File: src/rtl/div_if.sv
// Handshake bundle between the EX stage and the iterative divider.
//
// Handshake: EX raises `start` (with `is_sign`, `a`, `b`) and holds it until it
// sees `done`. `busy` is high from the cycle `start` is first seen in IDLE until
// the cycle before `done`. `done` is a one-cycle pulse during which `hi`/`lo`
// carry the new result. `cancel` aborts any operation in progress and suppresses
// acceptance of a request in the same cycle.
interface div_if #(parameter int WIDTH = 32);
  logic             start;
  logic             is_sign;
  logic [WIDTH-1:0] a;
  logic [WIDTH-1:0] b;
  logic             cancel;
  logic             busy;
  logic             done;
  logic [WIDTH-1:0] hi;
  logic [WIDTH-1:0] lo;
  logic [1:0]       dbg_state;

  modport master (
    output start, is_sign, a, b, cancel,
    input  busy, done, hi, lo, dbg_state
  );

  modport slave (
    input  start, is_sign, a, b, cancel,
    output busy, done, hi, lo, dbg_state
  );
endinterface

File: src/rtl/div_unit.sv
// Iterative radix-2 restoring divider for DIV/DIVU. Works on magnitudes and
// sign-corrects the quotient/remainder on the final step, so the result is
// registered and ready in the single DONE cycle.
module div_unit #(
  parameter int WIDTH = 32
) (
  input  logic   clk,
  input  logic   rst,
  div_if.slave   dbus
);

  localparam logic [1:0] S_IDLE = 2'd0;
  localparam logic [1:0] S_BUSY = 2'd1;
  localparam logic [1:0] S_DONE = 2'd2;

  logic [1:0]       state;
  logic [4:0]       cnt;
  logic [WIDTH-1:0] dvd;      // dividend magnitude, quotient bits shift in at the LSB
  logic [WIDTH-1:0] rem;      // partial remainder
  logic [WIDTH-1:0] dsr;      // divisor magnitude
  logic             sa;
  logic             sb;
  logic [WIDTH-1:0] hi_q;
  logic [WIDTH-1:0] lo_q;

  logic             accept;
  logic             a_neg;
  logic             b_neg;
  logic [WIDTH-1:0] a_mag;
  logic [WIDTH-1:0] b_mag;
  logic [WIDTH:0]   rem_sh;
  logic [WIDTH:0]   diff;
  logic             q_bit;
  logic [WIDTH-1:0] rem_nx;
  logic [WIDTH-1:0] quo_nx;
  logic             last_step;

  // Request acceptance, operand magnitudes and one restoring step.
  // The shifted remainder keeps its carry bit so divisors above 2^(WIDTH-1)
  // compare correctly; a borrow out of the subtract means "does not fit".
  always_comb begin
    accept    = (state == S_IDLE) & dbus.start & ~dbus.cancel & ~rst;
    a_neg     = dbus.is_sign & dbus.a[WIDTH-1];
    b_neg     = dbus.is_sign & dbus.b[WIDTH-1];
    a_mag     = a_neg ? ({WIDTH{1'b0}} - dbus.a) : dbus.a;
    b_mag     = b_neg ? ({WIDTH{1'b0}} - dbus.b) : dbus.b;
    rem_sh    = {rem, dvd[WIDTH-1]};
    diff      = rem_sh - {1'b0, dsr};
    q_bit     = ~diff[WIDTH];
    rem_nx    = q_bit ? diff[WIDTH-1:0] : rem_sh[WIDTH-1:0];
    quo_nx    = {dvd[WIDTH-2:0], q_bit};
    last_step = (cnt == 5'(WIDTH - 1));
  end

  // Output decode: busy covers the accepting IDLE cycle so EX stalls at once.
  always_comb begin
    dbus.busy      = (state == S_BUSY) | accept;
    dbus.done      = (state == S_DONE);
    dbus.hi        = hi_q;
    dbus.lo        = lo_q;
    dbus.dbg_state = state;
  end

  // Control FSM and datapath registers.
  always_ff @(posedge clk or posedge rst) begin
    if (rst) begin
      state <= S_IDLE;
      cnt   <= 5'd0;
      dvd   <= '0;
      rem   <= '0;
      dsr   <= '0;
      sa    <= 1'b0;
      sb    <= 1'b0;
      hi_q  <= '0;
      lo_q  <= '0;
    end else begin
      case (state)
        S_IDLE: begin
          if (accept) begin
            dvd   <= a_mag;
            dsr   <= b_mag;
            sa    <= a_neg;
            sb    <= b_neg;
            rem   <= '0;
            cnt   <= 5'd0;
            state <= S_BUSY;
          end
        end
        S_BUSY: begin
          if (dbus.cancel) begin
            state <= S_IDLE;
          end else begin
            rem <= rem_nx;
            dvd <= quo_nx;
            cnt <= cnt + 5'd1;
            if (last_step) begin
              lo_q  <= (sa ^ sb) ? ({WIDTH{1'b0}} - quo_nx) : quo_nx;
              hi_q  <= sa ? ({WIDTH{1'b0}} - rem_nx) : rem_nx;
              state <= S_DONE;
            end
          end
        end
        S_DONE: begin
          state <= S_IDLE;
        end
        default: begin
          state <= S_IDLE;
        end
      endcase
    end
  end

endmodule

File: src/flat_wrapper.sv
// flat-port wrapper written by rule: the top's interface ports become plain ports
module div_unit_flat 
#(
  parameter int WIDTH = 32
)
  (clk, rst, dbus_start, dbus_is_sign, dbus_a, dbus_b, dbus_cancel, dbus_busy, dbus_done, dbus_hi, dbus_lo, dbus_dbg_state);
  div_if #(.WIDTH(WIDTH)) dbus_i ();
  input  logic clk;
  input  logic rst;
  input wire logic [$bits(dbus_i.start)-1:0] dbus_start;
  input wire logic [$bits(dbus_i.is_sign)-1:0] dbus_is_sign;
  input wire logic [$bits(dbus_i.a)-1:0] dbus_a;
  input wire logic [$bits(dbus_i.b)-1:0] dbus_b;
  input wire logic [$bits(dbus_i.cancel)-1:0] dbus_cancel;
  output wire logic [$bits(dbus_i.busy)-1:0] dbus_busy;
  output wire logic [$bits(dbus_i.done)-1:0] dbus_done;
  output wire logic [$bits(dbus_i.hi)-1:0] dbus_hi;
  output wire logic [$bits(dbus_i.lo)-1:0] dbus_lo;
  output wire logic [$bits(dbus_i.dbg_state)-1:0] dbus_dbg_state;
  assign dbus_i.start = dbus_start;
  assign dbus_i.is_sign = dbus_is_sign;
  assign dbus_i.a = dbus_a;
  assign dbus_i.b = dbus_b;
  assign dbus_i.cancel = dbus_cancel;
  assign dbus_busy = dbus_i.busy;
  assign dbus_done = dbus_i.done;
  assign dbus_hi = dbus_i.hi;
  assign dbus_lo = dbus_i.lo;
  assign dbus_dbg_state = dbus_i.dbg_state;
  div_unit #(.WIDTH(WIDTH)) u_core (.clk(clk), .rst(rst), .dbus(dbus_i));
endmodule
File: config.mk
export PLATFORM = asap7
export DESIGN_NAME = div_unit_flat
export DESIGN_NICKNAME = d
export VERILOG_FILES = /design/src/rtl/div_if.sv /design/src/rtl/div_unit.sv /design/src/flat_wrapper.sv
export SDC_FILE = /design/constraint.sdc
export NUM_CORES = 1
export LEC_CHECK = 0
export BUFFER_PORTS_ARGS = -buffer_cell BUFx3_ASAP7_75t_R
export CORE_MARGIN = 1
export CORE_UTILIZATION = 42
export CORNER = TC
export CTS_BUF_LIST = BUFx16f_ASAP7_75t_R
export DETAILED_ROUTE_END_ITERATION = 12
export PLACE_DENSITY = 0.61
export SKIP_CTS_REPAIR_TIMING = 1
export SYNTH_ARGS = -nofsm -noshare
export SYNTH_HDL_FRONTEND = slang
export SYNTH_SLANG_ARGS = --single-unit
File: constraint.sdc
# times in ps, capacitances in fF
create_clock -name clk -period 2350 [get_ports clk]
set_input_delay 235 -clock clk [delete_from_list [all_inputs] [get_ports clk]]
set_output_delay 235 -clock clk [all_outputs]
set_load 2 [all_outputs]
==> load_flow_metrics.sql, run 1 <==
INSERT INTO impl_metrics (metric_group, metric, value, unit) VALUES
('worst_setup_path', 'critical_path_required', '2402', 'ps'),
('worst_setup_path', 'rr_endpoint', 'u_core.dbus.lo[18]', ''),
('synth', 'synth_area_leaders', 'DFFASRHQNx1_ASAP7_75t_R, XNOR2x2_ASAP7_75t_R, OA21x2_ASAP7_75t_R, AO21x1_ASAP7_75t_R, AND3x1_ASAP7_75t_R', ''),
('cells_and_area', 'post_route_cells_drive_above_1_share', '0.364', ''),
('synth', 'postSynthCellCount', '1609', ''),
('route', 'post_dr_wirelength_cell', '2.45', 'um'),
('worst_setup_path', 'worst_flop_to_flop_path_startpoint', 'u_core.dsr[23]', ''),
('global_routing', 'grt_start_max_net_pins', '101', ''),
('route', 'm2_length', '2190', 'um'),
('sta', 'setup_repair_after_global_routing_missed_its_margin', 'false', ''),
('floorplanning', 'die_height', '24.3', 'um'),
('synth', 'synthArstFlopShare', '1.00', ''),
('route', 'detail_route.vias_per_cell', '7.96', ''),
('route', 'remaining_drc_errors', '0', ''),
('clocking', 'clock_tree.root_cell', 'BUFx16f_ASAP7_75t_R', ''),
('synth', 'yosys.area.top_type', 'DFFASRHQNx1_ASAP7_75t_R', ''),
('route', 'drt_iter0_drcs', '381', ''),
('route', 'first_pass_iters', '4', ''),
('floorplanning', 'die_width', '24.3', 'um'),
('sta', 'setup_total_negative_slack', '0', 'ps'),
('floorplanning', 'placement_rows', '82', ''),
('sta', 'min_period', '741', 'ps'),
('global_routing', 'grt_util_all_layers', '0.101', ''),
('synth', 'synthDominantCellAreaShare', '0.307', ''),
('hold_path', 'hold_path_class', 'flip-flop to flip-flop', ''),
('floorplanning', 'placeableCoreArea', '493', 'um2'),
('placed_design', 'number_of_port_buffers', '136', ''),
('synth', 'synth_unique_cells', '45', ''),
('cells_and_area', 'layout_nets', '1920', ''),
('sta', 'slew_viol_final', '0', ''),
('route', 'm4RoutedLength', '542', 'um'),
('power', 'p_leak', '187', 'nW'),
('cells_and_area', 'fillCellCount', '2640', ''),
('global_routing', 'first_pass_grt_wire_length', '7620', 'um'),
('sta', 'fmaxAchievable', '1350', 'MHz'),
('route', 'vias', '16100', ''),
('sta', 'final.setup.worst_slack', '1609', 'ps'),
('sta', 'worstMarginPinSlew', '203', 'ps'),
('clocking', 'cts_inserted_buffers', '17', ''),
('cells_and_area', 'syn_to_final_growth', '13.1', '%'),
('sta', 'setup_viol_count_final', '0', ''),
('worst_setup_path', 'critPathCaptureType', 'flip-flop', ''),
('floorplanning', 'start_util', '0.424', ''),
('cells_and_area', 'most-common-layout-cells', 'DFFASRHQNx1_ASAP7_75t_R, TIEHIx1_ASAP7_75t_R, INVx1_ASAP7_75t_R, BUFx3_ASAP7_75t_R, AO21x1_ASAP7_75t_R', ''),
('cells_and_area', 'final_design_area_no_fill', '236', 'um2'),
('worst_setup_path', 'criticalPathCategory', 'input pin to flip-flop', ''),
('power', 'vdd.ir_drop.worst', '719', 'uV'),
('floorplanning', 'design.die.area', '590', 'um2'),
('worst_setup_path', 'r2r_setup_slack', '1622', 'ps'),
('synth', 'dominantRegCellSynth', 'DFFASRHQNx1_ASAP7_75t_R', ''),
('cells_and_area', 'antennaDiodeCount', '0', ''),
('clocking', 'cts_buffer_depth', '2', ''),
('worst_setup_path', 'critPathLaunchType', 'input pin', ''),
('sta', 'timing.slew.headroom', '0.364', ''),
('placed_design', 'dpl-instance-area', '227', 'um2'),
('placed_design', 'placement.setup.worst_slack', '1548', 'ps'),
('placed_design', 'hpwl', '3770', 'um'),
('sta', 'fin_skew', '7.95', 'ps'),
('route', 'wl_m3', '2130', 'um'),
('synth', 'syn_area', '209', 'um2'),
('job', 'drv_cap', '0', ''),
('clocking', 'clock-sinks', '169', ''),
('outcome', 'outcome', 'completed', ''),
('worst_setup_path', 'worst_ep_arrival_time', '793', 'ps'),
('floorplanning', 'design.portCount', '137', ''),
('route', 'totalWireLength', '4970', 'um'),
('synth', 'avgSynthCellArea', '0.130', 'um2'),
('sta', 'final_hold_viol_count', '0', ''),
('worst_setup_path', 'worst-r2r-cell-count', '13', ''),
('clocking', 'tritoncts_clock_tree', 'done', ''),
('global_routing', 'first_global_vias', '13900', '');
## flip-flops by register name (all words and copies together) (netlist names)
name,cells
u_core.sb,1
u_core.rem,32
u_core.cnt,5
u_core.sa,1
u_core.dbus.dbg_state,2
u_core.dbus.hi,32
u_core.dbus.lo,32
u_core.dvd,32
u_core.dsr,32
## cells by family (layout without fill, tap and decap cells)
family          after synthesis  count (layout)  synth area share
compound gates              479             479             0.257
xor+xnor                    151             151             0.116
fa+ha+maj                     9               9           0.00601
buf+inv                     243             329            0.0644
flops                       169             169             0.307
other cells                   1             169          0.000210
simple gates                557             557             0.249
## area by class of cell
type / count / share of cell area
clock buffer: 17 / 0.0231
inverter: 152 / 0.0284
tie: 169 / 0.0313
multi-input combinational: 1196 / 0.556
tap: 164 / 0.0203
clock inverter: 15 / 0.0155
sequential: 169 / 0.272
timing repair buffer: 145 / 0.0540
## synth_stat cells (all sizes together), types with 3 or more instances
library cell	n
AND2	102
AND3	104
AND4	36
AND5	24
AO21	139
AO211	3
AO22	17
AO221	7
AO31	6
AO32	8
AOI21	35
AOI211	8
BUF	91
DFFASRHQN	169
INV	152
MAJ	8
NAND2	96
NAND3	4
NOR2	20
NOR3	9
OA21	124
OA211	56
OA31	8
OAI21	45
OAI22	15
OR2	33
OR3	96
OR4	19
OR5	14
XNOR2	107
XOR2	44
## worst min-delay path by stage
stage,startpoint,end,cells after the start
6_report,u_core.cnt[3],u_core.cnt[3],1
5_1_grt,u_core.cnt[3],u_core.cnt[3],1
4_1_cts,u_core.cnt[3],u_core.cnt[3],1
3_5_place_dp,u_core.cnt[3],u_core.cnt[3],1
3_3_place_gp,u_core.cnt[3],u_core.cnt[3],1
2_1_floorplan,u_core.cnt[3],u_core.cnt[3],1
## routing by layer
| metal | up-vias | GRT usage | share of wire |
|---|---|---|---|
| M7 | - | 0 | 0 |
| M6 | 0 | 0 | 0 |
| M5 | 0 | 0.0189 | 0.020 |
| M4 | 92 | 0.0305 | 0.11 |
| M3 | 971 | 0.174 | 0.43 |
| M2 | 9085 | 0.275 | 0.44 |
| M1 | 5984 | - | - |
## through the flow
stage	power [mW]	std cells	hold slack, ps
floorplan	0.363	1777	55.8
global placement	0.396	1995	57.8
detailed placement	0.399	1995	58.4
CTS	0.500	2027	58.0
global route	0.518	2027	59.2
finish	0.500	2027	58.0
## report_power, final
group | total, mW | internal, mW | leakage, nW | switching [mW]
Sequential | 0.116 | 0.0880 | 28.1 | 0.0281
Clock | 0.101 | 0.0550 | 11.4 | 0.0457
Combinational | 0.284 | 0.140 | 147 | 0.144
Total | 0.500 | 0.283 | 187 | 0.217
## critical path: stages
cell and delay (ps):
BUFx3_ASAP7_75t_R 16, OR5x1_ASAP7_75t_R 61, OR5x1_ASAP7_75t_R 64, OR4x1_ASAP7_75t_R 50
OR2x2_ASAP7_75t_R 33, OR5x1_ASAP7_75t_R 57, OR3x1_ASAP7_75t_R 37, OR2x2_ASAP7_75t_R 29
OR3x1_ASAP7_75t_R 45, OR3x1_ASAP7_75t_R 43, OR3x1_ASAP7_75t_R 39, NAND2x1_ASAP7_75t_R 16
XNOR2x2_ASAP7_75t_R 41, OA21x2_ASAP7_75t_R 23
No activity file was read; power rests on OpenSTA's default activity.
==> run 2: changes to the inputs <==
clock period = 715 ps   (was 2350 ps; I/O delays follow)
==> run 2 against run 1 <==
  * Non-clock buffer count increased by 17
  * Register-to-register slack got worse by 1600 ps
  * Combinational power increased to 3.4 times the previous value
  * Cell count increased by 0.84%
  * Worst setup slack got worse by 1600 ps
  * Sequential power increased to 3.2 times the previous value
  * Critical endpoint is now u_core.dbus.lo[18]
==> load_flow_metrics.sql, run 2 (synthesized netlist as in run 1, its figures left out) <==
INSERT INTO impl_metrics (metric_group, metric, value, unit) VALUES
('hold_path', 'hold_end', 'u_core.dsr[24]', ''),
('sta', 'setup_viol_count_final', '0', ''),
('route', 'remaining_drc_errors', '0', ''),
('clocking', 'clock-sinks', '169', ''),
('cells_and_area', 'fillCellCount', '2593', ''),
('sta', 'slew_viol_final', '0', ''),
('worst_setup_path', 'critPathCaptureType', 'flip-flop', ''),
('clocking', 'latest_clock_arrival_within_the_worst_skew_pair', '66', 'ps'),
('global_routing', 'grt_util_all_layers', '0.102', ''),
('sta', 'final.setup.worst_slack', '56.0', 'ps'),
('power', 'power_frac_clock', '0.200', ''),
('floorplanning', 'placement_rows', '82', ''),
('sta', 'final_hold_viol_count', '0', ''),
('sta', 'setup_repair_after_global_routing_missed_its_margin', 'false', ''),
('route', 'first_pass_iters', '4', ''),
('placed_design', 'hpwl', '3850', 'um'),
('power', 'total_power', '1.66', 'mW'),
('power', 'internal_power', '0.937', 'mW'),
('route', 'antenna_violation_net_count_after_detailed_routing', '0', ''),
('floorplanning', 'design.portCount', '137', ''),
('power', 'power.switching_fraction', '0.434', ''),
('sta', 'setup_total_negative_slack', '0', 'ps'),
('worst_setup_path', 'worst_ep_arrival_time', '701', 'ps'),
('floorplanning', 'design.die.area', '590', 'um2'),
('floorplanning', 'die_height', '24.3', 'um'),
('job', 'drv_cap', '0', ''),
('clocking', 'cts_inserted_buffers', '17', ''),
('worst_setup_path', 'cp_max_fo', '12', ''),
('sta', 'layout_worst_path_cycle_share', '0.922', ''),
('clocking', 'worst_setup_hold_path_clk_slew', '14', 'ps'),
('cells_and_area', 'most-common-layout-cells', 'DFFASRHQNx1_ASAP7_75t_R, TIEHIx1_ASAP7_75t_R, BUFx3_ASAP7_75t_R, INVx1_ASAP7_75t_R, AO21x1_ASAP7_75t_R', ''),
('route', 'vias', '16100', ''),
('outcome', 'outcome', 'completed', ''),
('clocking', 'cts_buffer_depth', '2', ''),
('worst_setup_path', 'rr_endpoint', 'u_core.dbus.lo[18]', ''),
('hold_path', 'min_path_cells', '3', ''),
('cells_and_area', 'syn_to_final_growth', '13.7', '%'),
('sta', 'fmaxAchievable', '1520', 'MHz'),
('placed_design', 'number_of_port_buffers', '136', ''),
('worst_setup_path', 'crit_start', 'u_core.dsr[20]', ''),
('placed_design', 'routabilityCongestion', '0.587', ''),
('placed_design', 'placement.setup.worst_slack', '63.7', 'ps'),
('global_routing', 'first_global_vias', '13900', ''),
('sta', 'hold_ws', '34.6', 'ps'),
('power', 'vdd.ir_drop.worst', '2100', 'uV'),
('worst_setup_path', 'worst-r2r-cell-count', '13', ''),
('floorplanning', 'placeableCoreArea', '493', 'um2'),
('worst_setup_path', 'critPathLaunchType', 'flip-flop', ''),
('worst_setup_path', 'r2r_setup_slack', '56', 'ps'),
('power', 'seq_power_share', '0.224', ''),
('hold_path', 'hold_path_class', 'input pin to flip-flop', ''),
('route', 'detail_route.vias_per_cell', '7.90', ''),
('floorplanning', 'start_util', '0.424', ''),
('sta', 'min_period', '659', 'ps'),
('sta', 'timing.slew.headroom', '0.296', ''),
('cells_and_area', 'antennaDiodeCount', '0', ''),
('clocking', 'clock_tree.root_cell', 'BUFx16f_ASAP7_75t_R', ''),
('hold_path', 'timing.hold.worst.start', 'dbus_b[24]', ''),
('power', 'part_of_the_total_power_dissipated_in_combinational_logic', '0.576', ''),
('cells_and_area', 'post_route_cells_drive_above_1_share', '0.370', ''),
('global_routing', 'gr-total-overflow', '0', ''),
('global_routing', 'first_pass_grt_wire_length', '7650', 'um'),
('route', 'post_dr_wirelength_cell', '2.45', 'um'),
('route', 'totalWireLength', '5020', 'um'),
('global_routing', 'grt_start_max_net_pins', '89', ''),
('worst_setup_path', 'critical_path_required', '757', 'ps'),
('clocking', 'htreeDepth', '4', ''),
('floorplanning', 'die_width', '24.3', 'um'),
('worst_setup_path', 'criticalPathCategory', 'flip-flop to flip-flop', ''),
('worst_setup_path', 'worst_flop_to_flop_path_startpoint', 'u_core.dsr[20]', ''),
('power', 'psw', '0.720', 'mW'),
('power', 'power_per_cell_area', '6990', 'mW/mm2'),
('cells_and_area', 'layout_nets', '1937', ''),
('route', 'drt_iter0_drcs', '406', ''),
('sta', 'fin_skew', '8.44', 'ps'),
('power', 'p_leak', '189', 'nW'),
('sta', 'worstMarginPinSlew', '225', 'ps'),
('clocking', 'tritoncts_clock_tree', 'done', '');
-- run 2: cell types whose count changed in the layout (fill, tap and decap cells not counted), sizes merged --
| cell | before | now |
|---|---|---|
| INV | 158 | 159 |
| BUF | 162 | 179 |
| CKINVDC | 9 | 8 |
-- run 2: power groups by stage --
stage | Combinational [mW] | Clock [mW] | Sequential, mW
after global routing | 0.994 | 0.345 | 0.376
after floorplan | 0.839 | 0 | 0.352
final | 0.954 | 0.332 | 0.371
after global placement | 0.942 | 0 | 0.374
after CTS | 0.948 | 0.335 | 0.369
after detailed placement | 0.946 | 0 | 0.373
-- run 2: worst max-delay path, cell delays in order, from the launching register on --
cell                     delay, ps
DFFASRHQNx1_ASAP7_75t_R         78
XNOR2x2_ASAP7_75t_R             40
AND4x2_ASAP7_75t_R              48
AND4x1_ASAP7_75t_R              40
OA31x2_ASAP7_75t_R              42
NOR3x1_ASAP7_75t_R              33
OA21x2_ASAP7_75t_R              41
XNOR2x1_ASAP7_75t_R             59
AND5x1_ASAP7_75t_R              79
AND5x1_ASAP7_75t_R              57
AND5x1_ASAP7_75t_R              48
NOR2x1_ASAP7_75t_R              14
XNOR2x2_ASAP7_75t_R             34
AO21x1_ASAP7_75t_R              18
-- run 2: worst max path at each step --
| stage | endpoint | slack, ps | cells after the start |
|---|---|---|---|
| floorplan | u_core.dbus.hi[31] | 104 | 16 |
| global placement | u_core.dbus.lo[18] | 72 | 13 |
| detailed placement | u_core.dbus.lo[18] | 64 | 13 |
| CTS | u_core.dbus.lo[18] | 58 | 13 |
| global route | u_core.dbus.lo[18] | 37 | 13 |
| finish | u_core.dbus.lo[18] | 56 | 13 |
-- run 2: layer usage --
metal,routed length [um],global-route usage,vias up
M7,0,0,-
M6,0,0,0
M5,105,0.0205,0
M4,474,0.0261,90
M3,2170,0.178,954
M2,2270,0.279,9077
M1,-,-,6018
-- run 2: layout make-up --
class	count	area [um2]	area share
tap	164	4.78	0.0202
inverter	152	6.71	0.0283
multi-input combinational	1196	131	0.553
tie	169	7.39	0.0312
clock inverter	15	3.48	0.0147
timing repair buffer	162	14.2	0.0600
clock buffer	17	5.45	0.0230
sequential	169	64.1	0.270
-- run 2: through the flow --
stage | std cells | instance area (um2) | utilization
2_1_floorplan | 1777 | 216 | -
3_3_place_gp | 2012 | 228 | 0.463
3_5_place_dp | 2012 | 228 | 0.463
4_1_cts | 2044 | 237 | 0.482
5_1_grt | 2044 | 237 | 0.482
6_report | 2044 | 237 | 0.482
==> run 3: changes to the inputs <==
PLACE_DENSITY = unset   (was 0.61)
PLACE_DENSITY_LB_ADDON = 0.08   (was unset)
==> run 3 against run 2 <==
  * Global-route usage rose by 0.46 points
  * Sequential power hardly changed
  * Sequential share of layout area increased by 0.14 points
  * Clock power shrank 6.6%
  * Register-to-register slack got worse by 14 ps
  * Routed wire length increased by 3.4%
  * Flip-flop and latch count unchanged
  * Hold slack got worse by 4.7 ps
  * Critical path type unchanged
  * Fmax fell by 2.0%
  * First-iteration DRC count grew 2.7%
  * Die area is the same
==> load_flow_metrics.sql, run 3 (synthesized netlist as in run 1, its figures left out) <==
INSERT INTO impl_metrics (metric_group, metric, value, unit) VALUES
('hold_path', 'timing.hold.worst.start', 'dbus_b[24]', ''),
('route', 'm4RoutedLength', '541', 'um'),
('route', 'antenna_violation_net_count_after_detailed_routing', '0', ''),
('power', 'total_power', '1.64', 'mW'),
('floorplanning', 'die_height', '24.3', 'um'),
('hold_path', 'hold_path_class', 'input pin to flip-flop', ''),
('global_routing', 'grt_start_max_net_pins', '91', ''),
('route', 'first_pass_iters', '4', ''),
('job', 'drv_cap', '0', ''),
('power', 'part_of_the_total_power_dissipated_in_combinational_logic', '0.587', ''),
('worst_setup_path', 'critPathCaptureType', 'flip-flop', ''),
('clocking', 'cts_buffer_depth', '2', ''),
('worst_setup_path', 'worst-r2r-cell-count', '13', ''),
('hold_path', 'hold_end', 'u_core.dsr[24]', ''),
('outcome', 'outcome', 'completed', ''),
('floorplanning', 'placement_rows', '82', ''),
('sta', 'final.setup.worst_slack', '42.4', 'ps'),
('route', 'wl_m3', '2170', 'um'),
('sta', 'fin_skew', '15.1', 'ps'),
('clocking', 'worst_setup_hold_path_clk_slew', '13', 'ps'),
('worst_setup_path', 'worst_ep_arrival_time', '716', 'ps'),
('cells_and_area', 'fillCellCount', '2700', ''),
('power', 'power_per_cell_area', '6950', 'mW/mm2'),
('sta', 'final_hold_viol_count', '0', ''),
('worst_setup_path', 'crit_buf_inv', '0', ''),
('power', 'psw', '0.708', 'mW'),
('route', 'vias', '16100', ''),
('cells_and_area', 'syn_to_final_growth', '13.1', '%'),
('worst_setup_path', 'critPathLaunchType', 'flip-flop', ''),
('worst_setup_path', 'rr_endpoint', 'u_core.dbus.lo[18]', ''),
('power', 'power_frac_clock', '0.189', ''),
('floorplanning', 'start_util', '0.424', ''),
('cells_and_area', 'most-common-layout-cells', 'DFFASRHQNx1_ASAP7_75t_R, TIEHIx1_ASAP7_75t_R, BUFx3_ASAP7_75t_R, INVx1_ASAP7_75t_R, AO21x1_ASAP7_75t_R', ''),
('worst_setup_path', 'cp_max_fo', '22', ''),
('placed_design', 'number_of_port_buffers', '136', ''),
('floorplanning', 'die_width', '24.3', 'um'),
('worst_setup_path', 'critical-path-max-stage-delay', '81', 'ps'),
('worst_setup_path', 'cp_top_family', 'simple AND/OR/NAND/NOR gates', ''),
('floorplanning', 'design.die.area', '590', 'um2'),
('worst_setup_path', 'r2r_setup_slack', '42', 'ps'),
('sta', 'slew_viol_final', '0', ''),
('cells_and_area', 'post_route_cells_drive_above_1_share', '0.370', ''),
('cells_and_area', 'antennaDiodeCount', '0', ''),
('global_routing', 'grt_util_all_layers', '0.107', ''),
('clocking', 'latest_clock_arrival_within_the_worst_skew_pair', '71', 'ps'),
('worst_setup_path', 'worst_flop_to_flop_path_startpoint', 'u_core.rem[23]', ''),
('clocking', 'clock-sinks', '169', ''),
('route', 'drt_iter0_drcs', '417', ''),
('worst_setup_path', 'cp_cell_sequence', 'XNOR2x2 > AND4x1 > AND2x2 > OA31x2 > NOR3x1 > OA21x2 > XNOR2x1 > AND5x1 > AND5x1 > AND5x1 > NOR2x1 > XNOR2x2 > AO21x1', ''),
('worst_setup_path', 'number_of_logic_stages_on_the_critical_path_including_buffering', '13', ''),
('hold_path', 'min_path_cells', '3', ''),
('global_routing', 'gr-total-overflow', '0', ''),
('route', 'm2_length', '2360', 'um'),
('sta', 'setup_total_negative_slack', '0', 'ps'),
('clocking', 'cts_inserted_buffers', '17', ''),
('sta', 'worstMarginPinSlew', '209', 'ps'),
('placed_design', 'routabilityCongestion', '0.597', ''),
('route', 'totalWireLength', '5190', 'um'),
('sta', 'min_period', '673', 'ps'),
('worst_setup_path', 'timing.critical_path.slowest_stage_cell', 'DFFASRHQNx1_ASAP7_75t_R', ''),
('worst_setup_path', 'criticalPathCategory', 'flip-flop to flip-flop', ''),
('power', 'vdd.ir_drop.worst', '2350', 'uV'),
('sta', 'setup_viol_count_final', '0', ''),
('route', 'post_dr_wirelength_cell', '2.53', 'um'),
('worst_setup_path', 'path_common_cell', 'AND5x1_ASAP7_75t_R', ''),
('global_routing', 'first_pass_grt_wire_length', '7870', 'um'),
('cells_and_area', 'multi_input_logic_area', '131', 'um2'),
('power', 'p_leak', '189', 'nW'),
('power', 'power.switching_fraction', '0.432', ''),
('clocking', 'clock_tree.root_cell', 'BUFx16f_ASAP7_75t_R', ''),
('route', 'detail_route.vias_per_cell', '7.89', ''),
('placed_design', 'placement.setup.worst_slack', '55.8', 'ps'),
('global_routing', 'first_global_vias', '14100', ''),
('power', 'seq_power_share', '0.225', ''),
('placed_design', 'hpwl', '3960', 'um'),
('clocking', 'tritoncts_clock_tree', 'done', ''),
('cells_and_area', 'layout.area.seq', '64.1', 'um2'),
('sta', 'fmaxAchievable', '1490', 'MHz'),
('cells_and_area', 'layout_nets', '1939', ''),
('sta', 'layout_worst_path_cycle_share', '0.941', ''),
('route', 'remaining_drc_errors', '0', ''),
('sta', 'timing.slew.headroom', '0.347', ''),
('worst_setup_path', 'critical_path_required', '759', 'ps'),
('floorplanning', 'placeableCoreArea', '493', 'um2'),
('power', 'internal_power', '0.932', 'mW'),
('floorplanning', 'design.portCount', '137', ''),
('clocking', 'htreeDepth', '4', ''),
('sta', 'setup_repair_after_global_routing_missed_its_margin', 'false', '');
run 3: cell type report:
type,instances,share of cell area
multi-input cells,1196,0.556
tie cells,169,0.0313
flip-flops and latches,169,0.271
clock inverters,15,0.00865
well taps,164,0.0203
clock buffers,17,0.0231
inverters,152,0.0284
repair buffers,164,0.0613
run 3: worst max path at each step:
| stage | start | to | slack, ps |
|---|---|---|---|
| after floorplan | u_core.dsr[0] | u_core.dbus.hi[31] | 104 |
| after global placement | u_core.dsr[31] | u_core.dbus.lo[18] | 61 |
| after detailed placement | u_core.dsr[31] | u_core.dbus.lo[18] | 56 |
| after CTS | u_core.dsr[31] | u_core.dbus.lo[18] | 52 |
| after global routing | u_core.rem[19] | u_core.dbus.lo[18] | 24 |
| final | u_core.rem[23] | u_core.dbus.lo[18] | 42 |
run 3: through the flow:
stage	std cells	hold WS, ps	instance area, um2	util
4_1_cts	2046	29.6	236	0.479
6_report	2046	29.9	236	0.479
3_5_place_dp	2014	58.3	229	0.464
3_3_place_gp	2014	58.3	229	0.464
2_1_floorplan	1777	55.8	216	-
5_1_grt	2046	26.9	236	0.479
run 3: power groups by stage:
stage	clock, mW	sequential [mW]	combinational (mW)
final	0.310	0.368	0.963
after global routing	0.324	0.373	1.00
after detailed placement	0	0.372	0.956
after global placement	0	0.371	0.951
after CTS	0.314	0.367	0.957
after floorplan	0	0.352	0.839
run 3: worst reg2reg max path: cells and delay by family (launching register included):
family	cells	stage delay [ps]
xor gates and xnor gates	3	145
DFF	1	81
and+or+nand+nor	7	303
AOI/OAI and AO/OA	3	119
run 3: routing by layer:
layer  global-route usage  up-vias  share of wire
M5                 0.0228        2          0.022
M4                 0.0385       95           0.10
M1                      -     6023              -
M6                      0        0              0
M2                  0.288     9111           0.46
M3                  0.179      916           0.42
M7                      0        -              0
